The PDK used here is ASAP7 with modified .lib files: the timing, capacitance and power values were changed, while the .lef, .gds and wire RC files are unchanged. All results below are for the modified .lib, and differ from what the original PDK gives.

[src/rtl/multicycle_ctrl_fsm_pkg.sv]
// Shared types and constants for the multi-cycle RV32I control sequencer.
//   ctrl_state_e : sequencer phase encoding
//   TRAP_*       : encodings reported on o_trap_cause
//   timer_width  : counter width needed to reach a given wait limit
package multicycle_ctrl_fsm_pkg;

  typedef enum logic [2:0] {
    FETCH  = 3'd0,
    DECODE = 3'd1,
    EXEC   = 3'd2,
    MEM    = 3'd3,
    WB     = 3'd4,
    TRAP   = 3'd5
  } ctrl_state_e;

  localparam logic TRAP_ILLEGAL = 1'b0;
  localparam logic TRAP_TIMEOUT = 1'b1;

  // A limit of 0 (timeout disabled) still gets a 1-bit counter so the
  // timer keeps a legal, constant-width declaration.
  function automatic int unsigned timer_width(input int unsigned limit);
    return (limit == 0) ? 1 : $clog2(limit + 1);
  endfunction

endpackage

[src/rtl/multicycle_ctrl_fsm_if.sv]
// Bus between the control sequencer and the rest of the core.
//   i_inst_valid, i_rd_wren, i_mem_wren, i_is_load : decode results
//   i_mem_ack                                      : memory completion
//   o_mem_req, o_mem_we, o_mem_addr_sel            : memory port control
//   o_ir_en, o_pc_en, o_rd_wren                    : datapath enables
//   o_retire, o_trap, o_trap_cause, o_retire_cnt   : status
// slave  : sequencer side.  master : core / memory side.
interface multicycle_ctrl_fsm_if;
  logic        i_inst_valid;
  logic        i_rd_wren;
  logic        i_mem_wren;
  logic        i_is_load;
  logic        i_mem_ack;
  logic        o_mem_req;
  logic        o_mem_we;
  logic        o_mem_addr_sel;
  logic        o_ir_en;
  logic        o_pc_en;
  logic        o_rd_wren;
  logic        o_retire;
  logic        o_trap;
  logic        o_trap_cause;
  logic [31:0] o_retire_cnt;

  modport slave (
    input  i_inst_valid, i_rd_wren, i_mem_wren, i_is_load, i_mem_ack,
    output o_mem_req, o_mem_we, o_mem_addr_sel, o_ir_en, o_pc_en,
           o_rd_wren, o_retire, o_trap, o_trap_cause, o_retire_cnt
  );

  modport master (
    output i_inst_valid, i_rd_wren, i_mem_wren, i_is_load, i_mem_ack,
    input  o_mem_req, o_mem_we, o_mem_addr_sel, o_ir_en, o_pc_en,
           o_rd_wren, o_retire, o_trap, o_trap_cause, o_retire_cnt
  );
endinterface

[src/rtl/multicycle_ctrl_fsm_mem_wait_timer.sv]
// Wait-cycle counter shared by the fetch and data memory phases.
//   i_clk, i_reset : clock, asynchronous active-high reset
//   i_clear        : hold the count at zero (outside a request phase)
//   i_count        : one more request cycle without acknowledge
//   o_expired      : count has reached MEM_TIMEOUT (never when MEM_TIMEOUT=0)
module multicycle_ctrl_fsm_mem_wait_timer
  import multicycle_ctrl_fsm_pkg::*;
#(
  parameter int unsigned MEM_TIMEOUT = 255
) (
  input  logic i_clk,
  input  logic i_reset,
  input  logic i_clear,
  input  logic i_count,
  output logic o_expired
);

  localparam int unsigned     CW     = timer_width(MEM_TIMEOUT);
  localparam logic [CW-1:0]   LIMIT  = CW'(MEM_TIMEOUT);
  localparam bit              TMO_EN = (MEM_TIMEOUT != 0);

  logic [CW-1:0] r_cnt;

  // Saturates at the limit: reaching it without an ack ends the request.
  always_ff @(posedge i_clk or posedge i_reset) begin
    if (i_reset)                      r_cnt <= '0;
    else if (i_clear)                 r_cnt <= '0;
    else if (i_count && r_cnt != LIMIT) r_cnt <= r_cnt + 1'b1;
  end

  assign o_expired = TMO_EN && (r_cnt == LIMIT);

endmodule

[src/rtl/multicycle_ctrl_fsm.sv]
// Phase sequencer for the multi-cycle RV32I core. Steps through
// FETCH/DECODE/EXEC/MEM/WB, sharing one memory port between instruction
// fetch and load/store, and traps on illegal opcodes or memory timeouts.
//   i_clk   : core clock, rising edge
//   i_reset : asynchronous active-high reset (returns to FETCH)
//   bus     : multicycle_ctrl_fsm_if.slave (decode inputs, memory
//             handshake, datapath enables, retire/trap status)
// Parameter MEM_TIMEOUT: max wait cycles per memory request, 0 disables.
// Optional macro RETIRE_CNT_EN: adds the 32-bit retired-instruction
// counter on o_retire_cnt; without it o_retire_cnt is constant zero.
module multicycle_ctrl_fsm
  import multicycle_ctrl_fsm_pkg::*;
#(
  parameter int unsigned MEM_TIMEOUT = 255
) (
  input logic                  i_clk,
  input logic                  i_reset,
  multicycle_ctrl_fsm_if.slave bus
);

  ctrl_state_e r_state;
  logic        r_trap_cause;

  logic w_in_req_state;
  logic w_req;
  logic w_expired;
  logic w_retire;

  assign w_in_req_state = (r_state == FETCH) || (r_state == MEM);
  // Reset forces FETCH, so the request is masked by reset to let it drop
  // immediately and to keep the aborted fetch from latching the IR.
  assign w_req          = w_in_req_state && !i_reset;
  assign w_retire       = (r_state == WB);

  multicycle_ctrl_fsm_mem_wait_timer #(
    .MEM_TIMEOUT (MEM_TIMEOUT)
  ) u_wait_timer (
    .i_clk     (i_clk),
    .i_reset   (i_reset),
    .i_clear   (!w_in_req_state),
    .i_count   (w_req && !bus.i_mem_ack),
    .o_expired (w_expired)
  );

  // An ack in the expiry cycle takes priority over the timeout.
  always_ff @(posedge i_clk or posedge i_reset) begin
    if (i_reset) begin
      r_state      <= FETCH;
      r_trap_cause <= TRAP_ILLEGAL;
    end else begin
      case (r_state)
        FETCH: begin
          if (bus.i_mem_ack) begin
            r_state <= DECODE;
          end else if (w_expired) begin
            r_state      <= TRAP;
            r_trap_cause <= TRAP_TIMEOUT;
          end
        end
        DECODE: begin
          if (bus.i_inst_valid) begin
            r_state <= EXEC;
          end else begin
            r_state      <= TRAP;
            r_trap_cause <= TRAP_ILLEGAL;
          end
        end
        EXEC: r_state <= (bus.i_is_load || bus.i_mem_wren) ? MEM : WB;
        MEM: begin
          if (bus.i_mem_ack) begin
            r_state <= WB;
          end else if (w_expired) begin
            r_state      <= TRAP;
            r_trap_cause <= TRAP_TIMEOUT;
          end
        end
        WB:      r_state <= FETCH;
        TRAP:    r_state <= TRAP;
        default: r_state <= FETCH;
      endcase
    end
  end

  assign bus.o_mem_req      = w_req;
  assign bus.o_mem_addr_sel = (r_state == MEM);
  assign bus.o_mem_we       = (r_state == MEM) && bus.i_mem_wren;
  assign bus.o_ir_en        = (r_state == FETCH) && !i_reset && bus.i_mem_ack;
  assign bus.o_pc_en        = w_retire;
  // Stores never write rd, whatever the decoder reports for rd.
  assign bus.o_rd_wren      = w_retire && bus.i_rd_wren && !bus.i_mem_wren;
  assign bus.o_retire       = w_retire;
  assign bus.o_trap         = (r_state == TRAP);
  assign bus.o_trap_cause   = r_trap_cause;

`ifdef RETIRE_CNT_EN
  logic [31:0] r_retire_cnt;

  always_ff @(posedge i_clk or posedge i_reset) begin
    if (i_reset)       r_retire_cnt <= 32'd0;
    else if (w_retire) r_retire_cnt <= r_retire_cnt + 32'd1;
  end

  assign bus.o_retire_cnt = r_retire_cnt;
`else
  assign bus.o_retire_cnt = 32'd0;
`endif

endmodule

[src/flat_wrapper.sv]
// flat-port wrapper written by rule: the top's interface ports become plain ports
module multicycle_ctrl_fsm_flat import multicycle_ctrl_fsm_pkg::*;
#(
  parameter int unsigned MEM_TIMEOUT = 255
)
  (i_clk, i_reset, bus_i_inst_valid, bus_i_rd_wren, bus_i_mem_wren, bus_i_is_load, bus_i_mem_ack, bus_o_mem_req, bus_o_mem_we, bus_o_mem_addr_sel, bus_o_ir_en, bus_o_pc_en, bus_o_rd_wren, bus_o_retire, bus_o_trap, bus_o_trap_cause, bus_o_retire_cnt);
  multicycle_ctrl_fsm_if bus_i ();
  input logic i_clk;
  input logic i_reset;
  input wire logic [$bits(bus_i.i_inst_valid)-1:0] bus_i_inst_valid;
  input wire logic [$bits(bus_i.i_rd_wren)-1:0] bus_i_rd_wren;
  input wire logic [$bits(bus_i.i_mem_wren)-1:0] bus_i_mem_wren;
  input wire logic [$bits(bus_i.i_is_load)-1:0] bus_i_is_load;
  input wire logic [$bits(bus_i.i_mem_ack)-1:0] bus_i_mem_ack;
  output wire logic [$bits(bus_i.o_mem_req)-1:0] bus_o_mem_req;
  output wire logic [$bits(bus_i.o_mem_we)-1:0] bus_o_mem_we;
  output wire logic [$bits(bus_i.o_mem_addr_sel)-1:0] bus_o_mem_addr_sel;
  output wire logic [$bits(bus_i.o_ir_en)-1:0] bus_o_ir_en;
  output wire logic [$bits(bus_i.o_pc_en)-1:0] bus_o_pc_en;
  output wire logic [$bits(bus_i.o_rd_wren)-1:0] bus_o_rd_wren;
  output wire logic [$bits(bus_i.o_retire)-1:0] bus_o_retire;
  output wire logic [$bits(bus_i.o_trap)-1:0] bus_o_trap;
  output wire logic [$bits(bus_i.o_trap_cause)-1:0] bus_o_trap_cause;
  output wire logic [$bits(bus_i.o_retire_cnt)-1:0] bus_o_retire_cnt;
  assign bus_i.i_inst_valid = bus_i_inst_valid;
  assign bus_i.i_rd_wren = bus_i_rd_wren;
  assign bus_i.i_mem_wren = bus_i_mem_wren;
  assign bus_i.i_is_load = bus_i_is_load;
  assign bus_i.i_mem_ack = bus_i_mem_ack;
  assign bus_o_mem_req = bus_i.o_mem_req;
  assign bus_o_mem_we = bus_i.o_mem_we;
  assign bus_o_mem_addr_sel = bus_i.o_mem_addr_sel;
  assign bus_o_ir_en = bus_i.o_ir_en;
  assign bus_o_pc_en = bus_i.o_pc_en;
  assign bus_o_rd_wren = bus_i.o_rd_wren;
  assign bus_o_retire = bus_i.o_retire;
  assign bus_o_trap = bus_i.o_trap;
  assign bus_o_trap_cause = bus_i.o_trap_cause;
  assign bus_o_retire_cnt = bus_i.o_retire_cnt;
  multicycle_ctrl_fsm #(.MEM_TIMEOUT(MEM_TIMEOUT)) u_core (.i_clk(i_clk), .i_reset(i_reset), .bus(bus_i));
endmodule
[config.mk]
export PLATFORM = asap7
export DESIGN_NAME = multicycle_ctrl_fsm_flat
export DESIGN_NICKNAME = d
export VERILOG_FILES = /design/src/rtl/multicycle_ctrl_fsm_pkg.sv /design/src/rtl/multicycle_ctrl_fsm_if.sv /design/src/rtl/multicycle_ctrl_fsm_mem_wait_timer.sv /design/src/rtl/multicycle_ctrl_fsm.sv /design/src/flat_wrapper.sv
export SDC_FILE = /design/constraint.sdc
export NUM_CORES = 1
export LEC_CHECK = 0
export ABC_AREA = 1
export BC_NLDM_LIB_FILES = /design/modified/asap7sc7p5t_AO_RVT_FF_nldm_211120.lib /design/modified/asap7sc7p5t_INVBUF_RVT_FF_nldm_220122.lib /design/modified/asap7sc7p5t_OA_RVT_FF_nldm_211120.lib /design/modified/asap7sc7p5t_SIMPLE_RVT_FF_nldm_211120.lib /design/modified/asap7sc7p5t_SEQ_RVT_FF_nldm_220123.lib
export BUFFER_PORTS_ARGS = -buffer_cell BUFx2_ASAP7_75t_R
export CORE_MARGIN = 0.5
export CORE_UTILIZATION = 52
export CORNER = BC
export CTS_BUF_LIST = BUFx4_ASAP7_75t_R BUFx8_ASAP7_75t_R
export CTS_CLUSTER_SIZE = 25
export DETAILED_ROUTE_END_ITERATION = 8
export PLACE_DENSITY_LB_ADDON = 0.1
export SYNTH_ARGS = -nofsm -noshare
export SYNTH_HDL_FRONTEND = slang
export SYNTH_HIERARCHICAL = 1
export SYNTH_MINIMUM_KEEP_SIZE = 0
export SYNTH_SLANG_ARGS = --single-unit
[constraint.sdc]
# times in ps, capacitances in fF
create_clock -name i_clk -period 240 [get_ports i_clk]
set_clock_uncertainty 5 [all_clocks]
set_input_delay 48 -clock i_clk [delete_from_list [all_inputs] [get_ports i_clk]]
set_output_delay 48 -clock i_clk [all_outputs]
set_load 2 [all_outputs]
[asap7_excerpts/config.mk]
# Some lines of asap7/config.mk
# The design's config.mk overrides what is set with ?=.
export DONT_USE_CELLS          = *x1p*_ASAP7* *xp*_ASAP7*
export DONT_USE_CELLS          += SDF* ICG*
export MIN_ROUTING_LAYER       ?= M2
export MIN_CLK_ROUTING_LAYER   ?= M4
export MAX_ROUTING_LAYER       ?= M7
[asap7_excerpts/tech.lef]
# Some lines of asap7/lef/asap7_tech_1x_201209.lef
LAYER M1
  TYPE ROUTING ;
  DIRECTION VERTICAL ;
  PITCH 0.036 ;
  WIDTH 0.018 ;
END M1
LAYER M2
  TYPE ROUTING ;
  DIRECTION HORIZONTAL ;
  WIDTH 0.018 ;
  PITCH 0.045 0.036 ;
END M2
LAYER M3
  TYPE ROUTING ;
  DIRECTION VERTICAL ;
  PITCH 0.036 ;
  WIDTH 0.018 ;
END M3
LAYER M4
  TYPE ROUTING ;
  DIRECTION HORIZONTAL ;
  PITCH 0.048 ;
  WIDTH 0.024 ;
END M4
LAYER M5
  TYPE ROUTING ;
  DIRECTION VERTICAL ;
  PITCH 0.048 ;
  WIDTH 0.024 ;
END M5
LAYER M6
  TYPE ROUTING ;
  DIRECTION HORIZONTAL ;
  PITCH 0.064 ;
  WIDTH 0.032 ;
END M6
LAYER M7
  TYPE ROUTING ;
  DIRECTION VERTICAL ;
  PITCH 0.064 ;
  WIDTH 0.032 ;
  TYPE ROUTING ;
  DIRECTION VERTICAL ;
END M7
# Some lines of asap7/lef/asap7sc7p5t_28_R_1x_220121a.lef
SITE asap7sc7p5t
  CLASS CORE ;
  SIZE 0.054 BY 0.270 ;
END asap7sc7p5t
[asap7_excerpts/setRC.tcl]
# Some lines of asap7/setRC.tcl
# Resistance in kohm and capacitance in fF, per um of wire. Final timing uses extracted values instead.
set_layer_rc -layer M2 -resistance 4.62311E-02 -capacitance 1.84542E-01
set_layer_rc -layer M3 -resistance 3.63251E-02 -capacitance 1.53955E-01
set_layer_rc -layer M4 -resistance 2.03083E-02 -capacitance 1.89434E-01
set_layer_rc -layer M5 -resistance 1.93005E-02 -capacitance 1.71593E-01
set_layer_rc -layer M6 -resistance 1.18619E-02 -capacitance 1.76146E-01
set_layer_rc -layer M7 -resistance 1.25311E-02 -capacitance 1.47030E-01
set_wire_rc -signal -resistance 3.23151E-02 -capacitance 1.73323E-01
set_wire_rc -clock -resistance 5.13971E-02 -capacitance 1.44549E-01
[asap7_excerpts/modified/cells.lib]
/* Modified .lib (not the original ASAP7 values) */
/* An excerpt, not the whole library; the values are the modified ones that the flow read. It holds,
   for a selection of cell families, the type with the most total area after synthesis (run 1). It
   also covers part of the worst setup path after layout (run 1). Delay tables are given for some
   arcs of that path, cut to the rows and columns near its slews and loads. Further tables are
   examples, with their first few index points only. Units and nominal conditions, the same in each
   file, are given once. Other cells, attributes and tables are omitted. */
/* /design/modified/asap7sc7p5t_AO_RVT_FF_nldm_211120.lib (modified) */
library (asap7sc7p5t_AO_RVT_FF_nldm_211120) {
  delay_model : table_lookup;
  capacitive_load_unit (1,ff);
  leakage_power_unit : "1pW";
  time_unit : "1ps";
  voltage_unit : "1V";
  nom_voltage : 0.77;
  lu_table_template (delay_template_7x7_x1) {
    variable_1 : input_net_transition;
    variable_2 : total_output_net_capacitance;
  }
  cell (AO21x1_ASAP7_75t_R) {
    area : 0.08748;
    leakage_power () {
      value : 73.8136;
    }
    pin (Y) {
      direction : output;
      function : "(A1 * A2) + (B)";
      timing () {
        related_pin : "A1";
        timing_sense : positive_unate;
        timing_type : combinational;
        cell_rise (delay_template_7x7_x1) {
          index_1 ("5, 10");
          index_2 ("0.72, 1.44, 2.88");
          values ( \
            "17.4738, 20.6974, 26.4712", \
            "18.718, 21.9468, 27.713" \
          );
        }
      }
    }
    pin (A1) {
      direction : input;
      capacitance : 0.725409;
      rise_capacitance : 0.725409;
      fall_capacitance : 0.715568;
    }
    pin (A2) {
      direction : input;
      capacitance : 0.741982;
      rise_capacitance : 0.741982;
      fall_capacitance : 0.741781;
    }
    pin (B) {
      direction : input;
      capacitance : 0.742322;
      rise_capacitance : 0.733377;
      fall_capacitance : 0.742322;
    }
  }
}
/* /design/modified/asap7sc7p5t_INVBUF_RVT_FF_nldm_220122.lib (modified) */
library (asap7sc7p5t_INVBUF_RVT_FF_nldm_211120) {
  lu_table_template (delay_template_7x7_x1) {
    variable_1 : input_net_transition;
    variable_2 : total_output_net_capacitance;
  }
  power_lut_template (power_template_7x7_x1) {
    variable_1 : input_transition_time;
    variable_2 : total_output_net_capacitance;
  }
  cell (BUFx2_ASAP7_75t_R) {
    area : 0.0729;
    leakage_power () {
      value : 93.0671;
    }
    pin (Y) {
      direction : output;
      function : "A";
      internal_power () {
        related_pin : "A";
        rise_power (power_template_7x7_x1) {
          index_1 ("5, 10, 20");
          index_2 ("1.44, 2.88");
          values ( \
            "0.241078, 0.25208", \
            "0.233862, 0.243442", \
            "0.227736, 0.234428" \
          );
        }
      }
    }
    pin (A) {
      direction : input;
      capacitance : 0.634746;
      rise_capacitance : 0.634746;
      fall_capacitance : 0.634377;
    }
  }
  cell (BUFx3_ASAP7_75t_R) {
    area : 0.08748;
    pin (Y) {
      direction : output;
      function : "A";
      timing () {
        related_pin : "A";
        timing_sense : positive_unate;
        timing_type : combinational;
        cell_fall (delay_template_7x7_x1) {
          index_1 ("10, 20");
          index_2 ("5.76, 11.52");
          values ( \
            "15.756, 19.9317", \
            "18.4405, 22.6273" \
          );
        }
      }
    }
    pin (A) {
      direction : input;
      capacitance : 0.762864;
      rise_capacitance : 0.762703;
      fall_capacitance : 0.762864;
    }
  }
  cell (INVx1_ASAP7_75t_R) {
    area : 0.04374;
    leakage_power () {
      value : 38.161;
    }
    pin (Y) {
      direction : output;
      function : "!A";
    }
    pin (A) {
      direction : input;
      capacitance : 1.03925;
      rise_capacitance : 1.03919;
      fall_capacitance : 1.03925;
    }
  }
  cell (INVx2_ASAP7_75t_R) {
    area : 0.05832;
    pin (Y) {
      direction : output;
      function : "!A";
      timing () {
        related_pin : "A";
        timing_sense : negative_unate;
        timing_type : combinational;
        cell_rise (delay_template_7x7_x1) {
          index_1 ("40, 80, 160");
          index_2 ("2.88, 5.76");
          values ( \
            "17.1938, 24.3341", \
            "23.1888, 32.6981", \
            "31.5094, 44.3742" \
          );
        }
      }
    }
    pin (A) {
      direction : input;
      capacitance : 2.00708;
      rise_capacitance : 2.00562;
      fall_capacitance : 2.00708;
    }
  }
}
/* /design/modified/asap7sc7p5t_OA_RVT_FF_nldm_211120.lib (modified) */
library (asap7sc7p5t_OA_RVT_FF_nldm_211120) {
  lu_table_template (delay_template_7x7_x1) {
    variable_1 : input_net_transition;
    variable_2 : total_output_net_capacitance;
  }
  cell (OA21x2_ASAP7_75t_R) {
    area : 0.10206;
    leakage_power () {
      value : 124.313;
    }
    pin (Y) {
      direction : output;
      function : "(A1 * B) + (A2 * B)";
    }
    pin (A1) {
      direction : input;
      capacitance : 0.797681;
      rise_capacitance : 0.787055;
      fall_capacitance : 0.797681;
    }
    pin (A2) {
      direction : input;
      capacitance : 0.836552;
      rise_capacitance : 0.836552;
      fall_capacitance : 0.836463;
    }
    pin (B) {
      direction : input;
      capacitance : 0.820854;
      rise_capacitance : 0.820854;
      fall_capacitance : 0.811735;
    }
  }
  cell (OAI21x1_ASAP7_75t_R) {
    area : 0.11664;
    pin (Y) {
      direction : output;
      function : "(!A1 * !A2) + (!B)";
      timing () {
        related_pin : "A1";
        timing_sense : negative_unate;
        timing_type : combinational;
        cell_rise (delay_template_7x7_x1) {
          index_1 ("20, 40, 80");
          index_2 ("0.72, 1.44, 2.88");
          values ( \
            "9.1971, 11.0399, 14.1864", \
            "11.896, 14.2929, 18.3315", \
            "15.7232, 18.8224, 24.1002" \
          );
        }
      }
    }
    pin (A1) {
      direction : input;
      capacitance : 1.59858;
      rise_capacitance : 1.59858;
      fall_capacitance : 1.58015;
    }
    pin (A2) {
      direction : input;
      capacitance : 1.39181;
      rise_capacitance : 1.39012;
      fall_capacitance : 1.39181;
    }
    pin (B) {
      direction : input;
      capacitance : 1.77877;
      rise_capacitance : 1.77797;
      fall_capacitance : 1.77877;
    }
  }
}
/* /design/modified/asap7sc7p5t_SIMPLE_RVT_FF_nldm_211120.lib (modified) */
library (asap7sc7p5t_SIMPLE_RVT_FF_nldm_250407) {
  lu_table_template (delay_template_7x7) {
    variable_1 : input_net_transition;
    variable_2 : total_output_net_capacitance;
  }
  power_lut_template (power_template_7x7) {
    variable_1 : input_transition_time;
    variable_2 : total_output_net_capacitance;
  }
  cell (AND2x4_ASAP7_75t_R) {
    area : 0.1458;
    pin (Y) {
      direction : output;
      function : "(A * B)";
      timing () {
        related_pin : "A";
        timing_sense : positive_unate;
        timing_type : combinational;
        cell_rise (delay_template_7x7) {
          index_1 ("10, 20");
          index_2 ("2.88, 5.76");
          values ( \
            "16.3445, 19.0434", \
            "18.1822, 20.897" \
          );
        }
      }
    }
    pin (A) {
      direction : input;
      capacitance : 1.20727;
      rise_capacitance : 1.20727;
      fall_capacitance : 1.18308;
    }
    pin (B) {
      direction : input;
      capacitance : 1.16341;
      rise_capacitance : 1.16135;
      fall_capacitance : 1.16341;
    }
  }
  cell (AND3x1_ASAP7_75t_R) {
    area : 0.08748;
    cell_leakage_power : 59.9685;
    leakage_power () {
      value : 59.9685;
    }
    pin (Y) {
      direction : output;
      function : "(A * B * C)";
    }
    pin (A) {
      direction : input;
      capacitance : 0.699055;
      rise_capacitance : 0.698092;
      fall_capacitance : 0.699055;
    }
    pin (B) {
      direction : input;
      capacitance : 0.655318;
      rise_capacitance : 0.655318;
      fall_capacitance : 0.643365;
    }
    pin (C) {
      direction : input;
      capacitance : 0.690596;
      rise_capacitance : 0.690596;
      fall_capacitance : 0.677821;
    }
  }
  cell (NAND2x2_ASAP7_75t_R) {
    area : 0.1458;
    pin (Y) {
      direction : output;
      function : "(!A) + (!B)";
      timing () {
        related_pin : "B";
        timing_sense : negative_unate;
        timing_type : combinational;
        cell_fall (delay_template_7x7) {
          index_1 ("20, 40");
          index_2 ("1.44, 2.88, 5.76");
          values ( \
            "7.51059, 9.90564, 13.7044", \
            "8.98187, 12.1819, 17.2285" \
          );
        }
      }
    }
    pin (A) {
      direction : input;
      capacitance : 3.08566;
      rise_capacitance : 3.08566;
      fall_capacitance : 2.9932;
    }
    pin (B) {
      direction : input;
      capacitance : 3.26599;
      rise_capacitance : 3.26039;
      fall_capacitance : 3.26599;
    }
  }
  cell (NAND3x1_ASAP7_75t_R) {
    area : 0.16038;
    cell_leakage_power : 141.912;
    leakage_power () {
      value : 141.912;
    }
    pin (Y) {
      direction : output;
      function : "(!A) + (!B) + (!C)";
    }
    pin (A) {
      direction : input;
      capacitance : 2.0884;
      rise_capacitance : 2.08192;
      fall_capacitance : 2.0884;
    }
    pin (B) {
      direction : input;
      capacitance : 2.03148;
      rise_capacitance : 2.03148;
      fall_capacitance : 1.96551;
    }
    pin (C) {
      direction : input;
      capacitance : 1.96011;
      rise_capacitance : 1.96011;
      fall_capacitance : 1.88705;
    }
  }
  cell (NOR2x1_ASAP7_75t_R) {
    area : 0.08748;
    cell_leakage_power : 61.9284;
    leakage_power () {
      value : 61.9284;
    }
    pin (Y) {
      direction : output;
      function : "(!A * !B)";
      internal_power () {
        related_pin : "B";
        rise_power (power_template_7x7) {
          index_1 ("5, 10, 20");
          index_2 ("0.72, 1.44");
          values ( \
            "1.06648, 1.09113", \
            "1.03908, 1.05952", \
            "1.03424, 1.04461" \
          );
        }
      }
    }
    pin (A) {
      direction : input;
      capacitance : 1.66684;
      rise_capacitance : 1.61071;
      fall_capacitance : 1.66684;
    }
    pin (B) {
      direction : input;
      capacitance : 1.68941;
      rise_capacitance : 1.68941;
      fall_capacitance : 1.68641;
    }
  }
  cell (NOR2x2_ASAP7_75t_R) {
    area : 0.1458;
    pin (Y) {
      direction : output;
      function : "(!A * !B)";
      timing () {
        related_pin : "B";
        timing_sense : negative_unate;
        timing_type : combinational;
        cell_fall (delay_template_7x7) {
          index_1 ("10, 20, 40");
          index_2 ("5.76, 11.52");
          values ( \
            "12.2033, 18.7632", \
            "15.1169, 21.7718", \
            "19.3276, 27.5747" \
          );
        }
      }
    }
    pin (A) {
      direction : input;
      capacitance : 3.22571;
      rise_capacitance : 3.11933;
      fall_capacitance : 3.22571;
    }
    pin (B) {
      direction : input;
      capacitance : 3.40667;
      rise_capacitance : 3.40667;
      fall_capacitance : 3.40021;
    }
  }
  cell (OR4x1_ASAP7_75t_R) {
    area : 0.10206;
    cell_leakage_power : 60.7782;
    leakage_power () {
      value : 60.7782;
    }
    pin (Y) {
      direction : output;
      function : "(A) + (B) + (C) + (D)";
      timing () {
        related_pin : "A";
        timing_sense : positive_unate;
        timing_type : combinational;
        cell_rise (delay_template_7x7) {
          index_1 ("5, 10, 20");
          index_2 ("0.72, 1.44");
          values ( \
            "12.7878, 15.4281", \
            "14.6149, 17.2584", \
            "17.1336, 19.8298" \
          );
        }
      }
    }
    pin (A) {
      direction : input;
      capacitance : 0.663499;
      rise_capacitance : 0.663499;
      fall_capacitance : 0.661934;
    }
    pin (B) {
      direction : input;
      capacitance : 0.619781;
      rise_capacitance : 0.608165;
      fall_capacitance : 0.619781;
    }
    pin (C) {
      direction : input;
      capacitance : 0.618457;
      rise_capacitance : 0.605663;
      fall_capacitance : 0.618457;
    }
    pin (D) {
      direction : input;
      capacitance : 0.636747;
      rise_capacitance : 0.622837;
      fall_capacitance : 0.636747;
    }
  }
  cell (TIEHIx1_ASAP7_75t_R) {
    area : 0.04374;
    cell_leakage_power : 1.02052;
    leakage_power () {
      value : 1.02052;
    }
    pin (H) {
      direction : output;
      function : "1";
    }
  }
  cell (XOR2x2_ASAP7_75t_R) {
    area : 0.16038;
    cell_leakage_power : 173.492;
    leakage_power () {
      value : 173.492;
    }
    pin (Y) {
      direction : output;
      function : "(A * !B) + (!A * B)";
      timing () {
        related_pin : "A";
        timing_sense : non_unate;
        timing_type : combinational;
        cell_rise (delay_template_7x7) {
          index_1 ("5, 10, 20");
          index_2 ("1.44, 2.88, 5.76");
          values ( \
            "23.0015, 25.5757, 29.9579", \
            "24.4626, 27.0409, 31.4222", \
            "27.0036, 29.5841, 33.9682" \
          );
        }
      }
    }
    pin (A) {
      direction : input;
      capacitance : 1.52361;
      rise_capacitance : 1.40564;
      fall_capacitance : 1.52361;
    }
    pin (B) {
      direction : input;
      capacitance : 1.65506;
      rise_capacitance : 1.65506;
      fall_capacitance : 1.64506;
    }
  }
}
/* /design/modified/asap7sc7p5t_SEQ_RVT_FF_nldm_220123.lib (modified) */
library (asap7sc7p5t_SEQ_RVT_FF_nldm_220123) {
  lu_table_template (delay_template_7x7) {
    variable_1 : input_net_transition;
    variable_2 : total_output_net_capacitance;
  }
  power_lut_template (passive_power_template_7x1) {
    variable_1 : input_transition_time;
  }
  cell (DFFASRHQNx1_ASAP7_75t_R) {
    area : 0.37908;
    leakage_power () {
      value : 160.164;
    }
    pin (QN) {
      direction : output;
      function : "IQN";
      timing () {
        related_pin : "CLK";
        timing_sense : non_unate;
        timing_type : rising_edge;
        cell_fall (delay_template_7x7) {
          index_1 ("10, 20");
          index_2 ("0.72, 1.44");
          values ( \
            "37.2935, 41.1383", \
            "40.0397, 43.8784" \
          );
        }
      }
    }
    pin (CLK) {
      direction : input;
      capacitance : 0.603782;
      rise_capacitance : 0.603782;
      fall_capacitance : 0.60355;
      internal_power () {
        when : "(!D * !RESETN * !SETN * !QN)";
        rise_power (passive_power_template_7x1) {
          index_1 ("5, 10");
          values ( \
            "0.42816, 0.421965" \
          );
        }
      }
    }
    pin (D) {
      direction : input;
      capacitance : 0.748115;
      rise_capacitance : 0.748115;
      fall_capacitance : 0.744613;
    }
    pin (RESETN) {
      direction : input;
      capacitance : 0.963491;
      rise_capacitance : 0.963491;
      fall_capacitance : 0.960364;
    }
    pin (SETN) {
      direction : input;
      capacitance : 1.39735;
      rise_capacitance : 1.39453;
      fall_capacitance : 1.39735;
    }
    ff (IQN,IQNN) {
      clear : "!SETN";
      clocked_on : "CLK";
      next_state : "!D";
      preset : "!RESETN";
    }
  }
}
The following results are with the modified .lib, not the original.
**Word level (Yosys, flattened, before mapping)**

Index checks and enable logic that the tools add are counted.

- Bits in registers: 12
- Bits of input ports: 7

- Add/sub/neg operators: 1
- Equal/unequal tests: 11
- Multiplexer cells: 12
- Reduce and logical (&&, ||, !) cells: 17

Operators by type and width:

| operator | count |
|---|---|
| 8-bit two-way mux | 2 |
| 3-bit two-way mux | 5 |
| 3-bit case mux with 5 select lines | 1 |
| 8-bit by 1-bit adder with 8-bit output (second input constant) | 1 |
| 8-bit equality test (second input constant) | 1 |
| 1-bit logical AND | 8 |
| 8-bit inequality test (second input constant) | 1 |
| 3-bit by 2-bit equality test with 1-bit output (second input constant) | 2 |
| 3-bit equality test (second input constant) | 2 |
| 2-bit inequality test (second input constant) | 3 |
| 4-bit AND reduction | 1 |
| 3-bit by 1-bit equality test with 1-bit output (second input constant) | 1 |
| 1-bit logical NOT | 3 |
| 3-bit logical NOT | 1 |
| 1-bit two-way mux | 3 |
| 1-bit logical OR | 2 |
| 2-bit by 1-bit inequality test with 1-bit output (second input constant) | 1 |
| 1-bit case mux with 2 select lines | 1 |
| 2-bit nonzero test | 1 |
| 2-bit OR reduction | 1 |

**Logic depth before layout (Yosys ltp)**

Gate-level depths: netlist (run 1).

- Depth after elaboration: 7
- Gate-level depth with buffers: 11
- Gate-level depth less buffers: 9

**By module**

The synthesis (run 1) kept the hierarchy.

Modules (own cells, without submodules):

| module | times used | cells each | area an instance (um^2) | seq. area each (um^2) |
|---|---|---|---|---|
| multicycle_ctrl_fsm | 1 | 84 | 8.835 | 1.516 |
| multicycle_ctrl_fsm_mem_wait_timer | 1 | 61 | 8.369 | 3.033 |

**Worst setup path after synthesis (run 1)**

No wires, ideal clock.

- Path type: flip-flop to flip-flop
- From: reg u_core.r_state[1]
- To: reg u_core.u_wait_timer.r_cnt[5]
- Setup time: 14.7 ps
- Data arrival time: 199.0 ps
- Path slack: 21.3 ps
- Stages on the path, launching flop included: 12
- Path buffers: 2
- Period minus slack after synthesis: 218.7 ps
- Cells stage by stage: DFFASRHQNx1 BUFx12f INVx5 AND3x4 BUFx12f NOR2x2 NOR2x2 AND2x4 OAI21x1 INVx2 NAND2x2 OAI21x1

- Word-level cells in the longest chain between the ends: 6
- Elaborated cells between the ends (all ways): 8

Ends and longest elaborated chain:

| item | line | RTL |
|---|---|---|
| start, declared | multicycle_ctrl_fsm.sv:21 | `ctrl_state_e r_state;` |
| start signal, assigned | multicycle_ctrl_fsm.sv:68 | `EXEC: r_state <= (bus.i_is_load \|\| bus.i_mem_wren) ? MEM : WB;` |
| 3-bit by 2-bit equality test with 1-bit output | n/a |  |
| named net bus_o_mem_addr_sel | flat_wrapper.sv:17 | `output wire logic [$bits(bus_i.o_mem_addr_sel)-1:0] bus_o_mem_addr_sel;` |
| 1-bit logical OR | multicycle_ctrl_fsm.sv:29 | `assign w_in_req_state = (r_state == FETCH) \|\| (r_state == MEM);` |
| 1-bit logical AND | multicycle_ctrl_fsm.sv:32 | `assign w_req = w_in_req_state && !i_reset;` |
| named net bus_o_mem_req | flat_wrapper.sv:15 | `output wire logic [$bits(bus_i.o_mem_req)-1:0] bus_o_mem_req;` |
| 1-bit logical AND | multicycle_ctrl_fsm.sv:41 | `.i_count (w_req && !bus.i_mem_ack),` |
| 1-bit logical AND | multicycle_ctrl_fsm_mem_wait_timer.sv:28 | `else if (i_count && r_cnt != LIMIT) r_cnt <= r_cnt + 1'b1;` |
| 2-bit inequality test (no line) | n/a |  |
| end signal, assigned | multicycle_ctrl_fsm_mem_wait_timer.sv:28 |  |
| end, declared | multicycle_ctrl_fsm_mem_wait_timer.sv:22 | `logic [CW-1:0] r_cnt;` |

The timed path passes the listed nets, and every way through them passes these cells.
A chain may end at the register's enable or synchronous reset.

**Worst setup path after layout (run 1)**

- From: reg u_core.r_state[0]
- To: reg u_core.u_wait_timer.r_cnt[5]

- Word-level cells in the longest chain between the ends: 6
- Elaborated cells between the ends (all ways): 8

Ends and longest elaborated chain:

| item | line |
|---|---|
| 3-bit by 2-bit equality test with 1-bit output or 3-bit logical NOT (tied branches) | multicycle_ctrl_fsm.sv:29 |
| 1-bit logical OR * | multicycle_ctrl_fsm.sv:29 |
| 1-bit logical AND | multicycle_ctrl_fsm.sv:32 |
| 1-bit logical AND | multicycle_ctrl_fsm.sv:41 |
| 1-bit logical AND | multicycle_ctrl_fsm_mem_wait_timer.sv:28 |
| 2-bit inequality test (no line) | n/a |

Mark *: on every way between the ends. The rest lies on a longest branch, timed or not.

**The excerpt's cells in the synthesized netlist (run 1)**

Cells by type:

| library cell | count | total area (um^2) |
|---|---|---|
| DFFASRHQNx1 | 12 | 4.549 |
| BUFx2 | 33 | 2.406 |
| NOR2x1 | 13 | 1.137 |
| OA21x2 | 10 | 1.021 |
| OAI21x1 | 7 | 0.816 |
| NAND3x1 | 5 | 0.802 |
| INVx1 | 18 | 0.787 |
| NOR2x2 | 4 | 0.583 |
| NAND2x2 | 3 | 0.437 |
| AND3x1 | 4 | 0.350 |
| XOR2x2 | 2 | 0.321 |
| AND2x4 | 1 | 0.146 |
| INVx2 | 2 | 0.117 |
| OR4x1 | 1 | 0.102 |
| AO21x1 | 1 | 0.087 |
| BUFx3 | 1 | 0.087 |
| TIEHIx1 | 2 | 0.087 |
| types not in the excerpt (11) | 26 | 3.368 |
| all cells | 145 | 17.204 |

**Slew, load and delay along the final worst setup path (run 1)**

Extracted parasitics: loads include the wires, and delays are computed at the effective capacitance, not at the whole load.

- Path type: flip-flop to flip-flop
- Launch clock arrival: 31.7 ps

Arcs:

| library cell | pins | transitions | input wire delay (ps) | input transition (ps) | fanout | output load (fF) | cell delay (ps) |
|---|---|---|---|---|---|---|---|
| DFFASRHQNx1 | CLK to QN | rise to fall | 0.0 | 11.6 | 1 | 1.04 | 39.4 |
| BUFx3 | A to Y | fall to fall | 0.1 | 16.0 | 5 | 10.87 | 20.8 |
| INVx3 | A to Y | fall to rise | 0.4 | 19.5 | 3 | 3.80 | 11.9 |
| AND3x4 | A to Y | rise to rise | 0.4 | 15.1 | 6 | 7.92 | 28.3 |
| NOR2x2 | B to Y | rise to fall | 0.7 | 20.4 | 3 | 7.21 | 16.6 |
| NOR2x2 | B to Y | fall to rise | 0.5 | 23.2 | 2 | 2.13 | 10.6 |
| AND2x4 | A to Y | rise to rise | 0.1 | 13.5 | 1 | 1.83 | 16.0 |
| OAI21x1 | B to Y | rise to fall | 0.1 | 7.8 | 8 | 10.34 | 20.6 |
| INVx2 | A to Y | fall to rise | 1.1 | 42.4 | 2 | 4.25 | 20.9 |
| NAND2x2 | B to Y | rise to fall | 0.3 | 27.0 | 3 | 4.97 | 13.5 |
| OAI21x1 | A1 to Y | fall to rise | 0.4 | 21.1 | 1 | 0.94 | 9.9 |

- Data arrival time: 244.4 ps
- Required time: 254.0 ps
- Path slack: 9.6 ps

The following results are with the modified .lib, not the original.
==> run metrics, run 1 <==
status completed; R2R Path Start u_core/r_state[0]$_DFF_PP0_; Critical Path Source Type flop; Async SR Flop Fraction 100%; first-pass GRT wire length 387 um; vias in the first global route 960; synth warn 34; Most used DFF post-synth DFFASRHQNx1; Worst R2R Setup Slack 10 ps; Seq cells post-synth 12; Global Route Usage Sum under 10%; CP bufs+invs 3; Synth area leader DFFASRHQNx1; Final Cell Area about 19 sq um; vias per cell around 5; Core Footprint approximately 32 sq um; post-layout min period 230 ps; ANT nets after route 0; CTS root buf BUFx4; detailed-route DRC error count 0; crit path cell chain BUFx3, INVx3, AND3x4, NOR2x2, NOR2x2, AND2x4, OAI21x1, INVx2, NAND2x2, OAI21x1; P_sw 0.223 mW; H-tree lvl count 1; Slew Limit Headroom ~78%; grt ovf 0; WP data required 254 ps; Vias 1058; Min-Delay Path Class in -> async; CTS tree done; R2R Path End u_core/u_wait_timer/r_cnt[5]$_DFFE_PP0P_; area of the die between 40 and 50 sq um; Hold Buf Count CTS 0; combinational fraction of design power 67.2%; Setup crit end kind flop; Layout Nets approximately 180; die height between 6 and 7 um; Fillers 200; syn avg cell area 0.119 sq um; worst slew pin tran 70.7 ps; total CTS buffers 3; routability congestion estimate around 0.5; # Post-CTS Setup Buffers 0; Initial Utilization a little over half; area occupied by multi-input gates 7.80 sq um; 1st-iter DRT viols 4; M4 wire length 17 um; count leader, synth BUFx2; Reg power frac around a fifth; delay-heaviest family, CP simple AND/OR/NAND/NOR gates; Max stage delay cell, worst path DFFASRHQNx1; Final HPWL DP around 210 um; crit-path max FO 8; Synth area leaders DFFASRHQNx1, BUFx2, NOR2x1; Clk Latency, worst-skew pair roughly 32 ps; final setup TNS 0 ps; area delta synth->final 7.88%; Clk network pwr share a little over an eighth; power per cell area about 25000 mW/mm^2; Cell Area, Synth approximately 17 sq um; wire length per cell about 1.2 um; DP Area between 15 and 20 sq um; crit share post-route ~96%; Yosys top cell area share around a quarter; Netlist cell types 28; Max clock buf depth 2; switching share of total power between 40 and 50%; # diodes 0; routed wl M3 between 100 and 150 um; Synth top cells by count BUFx2, INVx1, NOR2x1, DFFASRHQNx1, OA21x2; Sink Count 12; Detailed Routing Iterations Pass 1 2; Peak VDD IR roughly 0.016 V; M2 wire length a little under 90 um; largest net degree at the start of global routing 10; RSZ-0062 raised after global routing no; port bufs 15; post-synthesis instance total 145; post-CTS sizing 0; final-report setup violation count 0; site row count 21; clock slew at reported path FFs 12 ps; Final Hold Violating Endpoints 0; post-synthesis sequential area ratio between 20% and 30%; Power Internal between 0.2 and 0.25 mW; max-cap viol count 0; Worst Reg-to-Reg Cells 10; # IOs 48; Worst EP arrival approximately 240 ps; CP peak stage delay between 30 and 40 ps; Reg area 4.55 sq um; max-slew violations 0; cell leakage power 9.61 nW; fmax ~4300 MHz; layout cell share with drive strength beyond 1 a little under a third; worst setup path category reg -> reg; drt total wl about 240 um; die width 6.75 um
## sequential cells by signal, indices dropped and copies added (netlist names)
signal,flops
u_core/r_state,3
u_core/bus.o_trap_cause,1
u_core/u_wait_timer/r_cnt,8
## how the worst max path moves through the flow
stage | from | end | slack (ps) | depth (start not counted)
6_report | u_core/r_state[0]$_DFF_PP0_ | u_core/u_wait_timer/r_cnt[5]$_DFFE_PP0P_ | 10 | 10
5_1_grt | u_core/r_state[0]$_DFF_PP0_ | u_core/u_wait_timer/r_cnt[5]$_DFFE_PP0P_ | 0.7 | 10
4_1_cts | u_core/r_state[0]$_DFF_PP0_ | u_core/u_wait_timer/r_cnt[5]$_DFFE_PP0P_ | 10 | 10
3_5_place_dp | u_core/r_state[0]$_DFF_PP0_ | u_core/u_wait_timer/r_cnt[5]$_DFFE_PP0P_ | 12 | 10
3_3_place_gp | u_core/r_state[0]$_DFF_PP0_ | u_core/u_wait_timer/r_cnt[6]$_DFFE_PP0P_ | 16 | 10
2_1_floorplan | u_core/r_state[1]$_DFF_PP0_ | u_core/u_wait_timer/r_cnt[5]$_DFFE_PP0P_ | 21 | 11
## through the flow
step,worst slack [ps],power [mW],instances,utilization (%),hold WS (ps)
detailed placement,11.9,0.412,208,56.6,35.2
CTS,10.3,0.475,212,57.7,24.5
finish,9.61,0.472,212,57.7,25.3
floorplan,21.3,0.419,186,-,33.3
global route,0.686,0.486,212,57.7,26.0
global placement,15.9,0.410,208,56.6,36.1
## power groups by stage
| stage | combinational (mW) | clock, mW | sequential, mW |
|---|---|---|---|
| final | 0.318 | 0.0634 | 0.0915 |
| after global routing | 0.328 | 0.0663 | 0.0919 |
| after CTS | 0.319 | 0.0642 | 0.0917 |
| after detailed placement | 0.318 | 0 | 0.0932 |
| after global placement | 0.317 | 0 | 0.0928 |
| after floorplan | 0.324 | 0 | 0.0948 |
## layout by cell type, fill, tap and decap left out, types with 4 or more instances in the layout
master / instances
OAI21x1: 7
TIELOx1: 32
NAND3x1: 5
DFFASRHQNx1: 12
NOR2x1: 13
OA21x2: 10
BUFx2: 15
NOR2x2: 4
INVx1: 19
NAND2x1: 8
AND3x1: 4
TIEHIx1: 12
## layer usage
metal / part of all wire [%] / track usage (%) / vias to the layer above
M1: - / - / 413
M2: 36 / 15.5 / 552
M3: 51 / 14.4 / 61
M4: 7.0 / 1.54 / 32
M5: 5.3 / 2.77 / 0
M6: 0 / 0 / 0
M7: 0 / 0 / -
## area by class of cell
type                       instances  share of cell area (%)
multi-input combinational         68                    42.0
sequential                        12                    24.5
tie                               44                    10.4
timing repair buffer              19                    8.41
tap                               42                    6.60
inverter                          23                    6.21
clock buffer                       3                    1.65
clock inverter                     1                   0.236
## cells by family (layout without fill, tap and decap cells)
family,count (synthesis),after routing,synth area share (%)
XOR/XNOR,2,2,1.86
AO/OA/AOI/OAI,21,21,13.7
other,3,44,0.763
buffers and inverters,62,46,27.5
AND/OR/NAND/NOR,45,45,29.7
flip-flops,12,12,26.4
Power figures use the tool's default switching activity.
==> inputs of run 2 (changes only) <==
--- a/config.mk
+++ b/config.mk
@@ -8,8 +8,10 @@
 export ABC_AREA = 1
 export BC_NLDM_LIB_FILES = /design/modified/asap7sc7p5t_AO_RVT_FF_nldm_211120.lib /design/modified/asap7sc7p5t_INVBUF_RVT_FF_nldm_220122.lib /design/modified/asap7sc7p5t_OA_RVT_FF_nldm_211120.lib /design/modified/asap7sc7p5t_SIMPLE_RVT_FF_nldm_211120.lib /design/modified/asap7sc7p5t_SEQ_RVT_FF_nldm_220123.lib
 export BUFFER_PORTS_ARGS = -buffer_cell BUFx2_ASAP7_75t_R
+export CELL_PAD_IN_SITES_DETAIL_PLACEMENT = 0
+export CELL_PAD_IN_SITES_GLOBAL_PLACEMENT = 1
 export CORE_MARGIN = 0.5
-export CORE_UTILIZATION = 52
+export CORE_UTILIZATION = 39
 export CORNER = BC
 export CTS_BUF_LIST = BUFx4_ASAP7_75t_R BUFx8_ASAP7_75t_R
 export CTS_CLUSTER_SIZE = 25
The following results are with the modified .lib, not the original.
==> run metrics, run 2 (synthesis gave the netlist of run 1 again) <==
largest net degree at the start of global routing 10; site row count 24; Max clock buf depth 2; layout cell share with drive strength beyond 1 31.6%; routability congestion estimate between 0.5 and 0.6; CTS tree done; Setup crit start u_core/r_state[1]$_DFF_PP0_; Min-Delay Path Class in -> async; power per cell area 25100 mW/mm^2; area of the die approximately 60 sq um; Final HPWL DP about 210 um; Worst Reg-to-Reg Cells 10; Largest register FFs 8; CTS root buf BUFx4; crit path cell chain BUFx3, INVx5, AND3x4, NOR2x2, NOR2x2, BUFx2; Detailed Routing Iterations Pass 1 2; post-CTS sizing 0; Setup crit end kind output port; # IOs 48; Peak VDD IR between 0.004 and 0.005 V; ANT nets after route 0; fmax ~4400 MHz; die width around 7.6 um; die height around 7.6 um; Final Cell Area approximately 19 sq um; CP peak stage delay 38 ps; total CTS buffers 3; Clk Latency, worst-skew pair 32 ps; final setup TNS 0 ps; Initial Utilization between 40% and 50%; cell leakage power about 9.7 nW; max-slew violations 0; vias per cell 4.58; H-tree lvl count 1; largest reg by FF count u_core/u_wait_timer/r_cnt; first-pass GRT wire length about 400 um; most used cell, CP NOR2x2; Core Footprint ~43 sq um; post-layout min period 227 ps; Max stage delay cell, worst path DFFASRHQNx1; crit-path max FO 6; Vias around 1000; wire length per cell 1.12 um; crit share post-route 94.7%; Slew Limit Headroom between 70 and 80%; worst hold margin 24.0 ps; R2R Path Start u_core/r_state[1]$_DFF_PP0_; # diodes 0; port bufs 15; Worst EP arrival roughly 170 ps; area delta synth->final 9.32%; grt ovf 0; most frequent cells in the layout TIELOx1, INVx1, BUFx2; worst setup path category reg -> out; DP Area about 18 sq um; 1st-iter DRT viols 14; drt total wl between 200 and 250 um; max-cap viol count 0; RSZ-0062 raised after global routing no; worst slew pin tran approximately 67 ps; Global Route Usage Sum under 10%; Critical Path Source Type flop; detailed-route DRC error count 0; most common cell after layout, fill and taps aside TIELOx1; vias in the first global route 977; Layout Nets 180; Sink Count 12; clock slew at reported path FFs between 10 and 15 ps; Final Hold Violating Endpoints 0; final-report setup violation count 0; WP data required 187 ps; status completed
[run 2: per-layer routing]
layer | wire [um] | global-route usage [%]
M2 | 114 | 13.8
M3 | 100 | 8.99
M4 | 22 | 2.23
M5 | 9 | 2.27
M6 | 0 | 0
M7 | 0 | 0
[run 2: final cells by class]
class	count	area [sq um]
fill	246	23.9
multi-input combinational	68	7.80
sequential	12	4.55
tie	44	1.92
timing repair buffer	21	1.68
tap	48	1.40
inverter	23	1.15
clock buffer	3	0.306
[run 2: timing repair]
item,CTS,global route
endpoints found under the setup margin,0,1
hold buffers,0,0
endpoints found under the hold margin,0,0
setup buffers,0,2
[run 2: worst paths after layout]
| kind | to | slack, ps |
|---|---|---|
| worst max register to register | u_core/u_wait_timer/r_cnt[6]$_DFFE_PP0P_ | 13 |
| min in group i_clk | u_core/bus.o_trap_cause$_DFFE_PP0P_ | 36 |
| max in group asynchronous | u_core/u_wait_timer/r_cnt[3]$_DFFE_PP0P_ | 184 |
| worst min-delay path | u_core/bus.o_trap_cause$_DFFE_PP0P_ | 24 |
| worst min register to register | u_core/bus.o_trap_cause$_DFFE_PP0P_ | 36 |
| worst max-delay path | bus_o_mem_req | 13 |
[run 2: power breakdown]
group	internal [mW]	leakage, nW	switching [mW]
clock network	0.0321	0.244	0.0275
registers	0.0825	1.03	0.00942
logic	0.137	8.41	0.184
[run 2: critical path, delay by kind of cell (launching register included)]
| kind | cells | cell delay, ps |
|---|---|---|
| DFF | 1 | 38 |
| buffers and inverters | 3 | 46 |
| and+or+nand+nor | 3 | 56 |
[run 2: metrics by stage]
| step | instances | utilization [%] | power [mW] | worst slack (ps) |
|---|---|---|---|---|
| after floorplan | 186 | - | 0.419 | 21.3 |
| after global placement | 214 | 42.9 | 0.408 | 16.0 |
| after detailed placement | 214 | 42.9 | 0.408 | 15.4 |
| after CTS | 217 | 43.6 | 0.468 | 2.41 |
| after global routing | 219 | 44.1 | 0.487 | 6.30 |
| final | 219 | 44.1 | 0.473 | 12.8 |
==> inputs of run 3 (changes only) <==
--- a/config.mk
+++ b/config.mk
@@ -11,9 +11,9 @@
 export CELL_PAD_IN_SITES_DETAIL_PLACEMENT = 0
 export CELL_PAD_IN_SITES_GLOBAL_PLACEMENT = 1
 export CORE_MARGIN = 0.5
-export CORE_UTILIZATION = 39
+export CORE_UTILIZATION = 38
 export CORNER = BC
-export CTS_BUF_LIST = BUFx4_ASAP7_75t_R BUFx8_ASAP7_75t_R
+export CTS_BUF_LIST = BUFx4_ASAP7_75t_R BUFx8_ASAP7_75t_R BUFx16f_ASAP7_75t_R
 export CTS_CLUSTER_SIZE = 25
 export DETAILED_ROUTE_END_ITERATION = 8
 export PLACE_DENSITY_LB_ADDON = 0.1
The following results are with the modified .lib, not the original.
==> run metrics, run 3 (synthesis gave the netlist of run 1 again) <==
status completed; Detailed Routing Iterations Pass 1 2; cell leakage power ~9.5 nW; total CTS buffers 3; final setup TNS 0 ps; largest net degree at the start of global routing 13; # diodes 0; Layout Nets ~180; Hold Buf Count CTS 0; crit-path max FO 6; largest reg by FF count u_core/u_wait_timer/r_cnt; wire length per cell about 1.2 um; CTS root buf BUFx4; area delta synth->final 8.82%; worst slew pin tran 71.7 ps; site row count 24; Core Footprint 43.0 sq um; Final HPWL DP roughly 210 um; drt total wl between 200 and 300 um; routability congestion estimate 0.532; # IOs between 40 and 50; max-slew violations 0; CTS tree done; Worst EP arrival ~170 ps; fmax 4390 MHz; post-layout min period between 200 and 250 ps; # Post-CTS Setup Buffers 0; detailed-route DRC error count 0; crit share post-route ~95%; vias in the first global route 958; most common cell after layout, fill and taps aside TIELOx1; Clk Latency, worst-skew pair 32 ps; die width between 7 and 8 um; crit path cell chain BUFx3, INVx5, AND3x4, NOR2x2, NOR2x2, BUFx2; Initial Utilization between 30 and 40%; Final Hold Violating Endpoints 0; WP data required between 150 and 200 ps; Critical Path Source Type flop; H-tree lvl count 1; vias per cell 4.73; worst setup path category reg -> out; Slew Limit Headroom between 70% and 80%; power per cell area between 20000 and 30000 mW/mm^2; Max clock buf depth 2; Largest register FFs 8; first-pass GRT wire length approximately 400 um; die height approximately 7.7 um; most used cell, CP NOR2x2; Setup crit end kind output port; final-report setup violation count 0; Sink Count 12; ANT nets after route 0; area of the die approximately 60 sq um; post-CTS sizing 0; Min-Delay Path Class in -> async; Max stage delay cell, worst path DFFASRHQNx1; RSZ-0062 raised after global routing no; grt ovf 0; CP peak stage delay 38 ps; Vias 1031; clock slew at reported path FFs roughly 11 ps; Peak VDD IR about 0.0047 V; 1st-iter DRT viols 22; most frequent cells in the layout TIELOx1, INVx1, BUFx2; Util after Layout 43.5%; layout cell share with drive strength beyond 1 a little under a third; max-cap viol count 0; Global Route Usage Sum ~5.4%; port bufs 15
run 3: metal layers:
metal,vias up,wire (um),track usage (%)
M6,0,0,0
M7,-,0,0
M2,533,107,13.5
M4,21,26,1.64
M1,414,-,-
M5,0,15,2.17
M3,63,102,9.42
run 3: power by group:
group	switching [mW]	internal, mW
registers	0.0126	0.0825
logic	0.181	0.137
clock network	0.0277	0.0322
run 3: final timing paths:
kind	startpoint	end	cells after the start	slack (ps)
setup reg to reg	u_core/r_state[0]$_DFF_PP0_	u_core/u_wait_timer/r_cnt[1]$_DFFE_PP0P_	10	13
max in group asynchronous	i_reset	u_core/u_wait_timer/r_cnt[1]$_DFFE_PP0P_	2	183
setup / recovery	u_core/r_state[1]$_DFF_PP0_	bus_o_mem_req	6	12
hold reg to reg	u_core/bus.o_trap_cause$_DFFE_PP0P_	u_core/bus.o_trap_cause$_DFFE_PP0P_	1	35
hold / removal	i_reset	u_core/bus.o_trap_cause$_DFFE_PP0P_	2	25
min in group i_clk	u_core/bus.o_trap_cause$_DFFE_PP0P_	u_core/bus.o_trap_cause$_DFFE_PP0P_	1	35
run 3: cell type report:
| type | instances | area, sq um |
|---|---|---|
| Tap cell | 48 | 1.40 |
| Inverter | 23 | 1.15 |
| Tie cell | 44 | 1.92 |
| Clock buffer | 3 | 0.306 |
| Multi-Input combinational cell | 68 | 7.80 |
| Sequential cell | 12 | 4.55 |
| Timing Repair Buffer | 20 | 1.59 |
| Fill cell | 242 | 24.3 |
run 3: critical path, delay by kind of cell, from the launching register on:
family	cells	cell delay [ps]
flip-flops	1	38
AND/OR/NAND/NOR	3	56
buffers and inverters	3	45
run 3: stage by stage:
step / power [mW] / hold WS, ps / cell area (sq um) / setup slack (ps) / cells
after CTS: 0.468 / 25.7 / 18.6 / 0.508 / 217
final: 0.473 / 24.5 / 18.7 / 12.2 / 218
after global placement: 0.407 / 34.7 / 18.3 / 8.70 / 214
after floorplan: 0.419 / 33.3 / 19.0 / 21.3 / 186
after global routing: 0.488 / 26.3 / 18.7 / 6.72 / 218
after detailed placement: 0.406 / 34.4 / 18.3 / 6.92 / 214
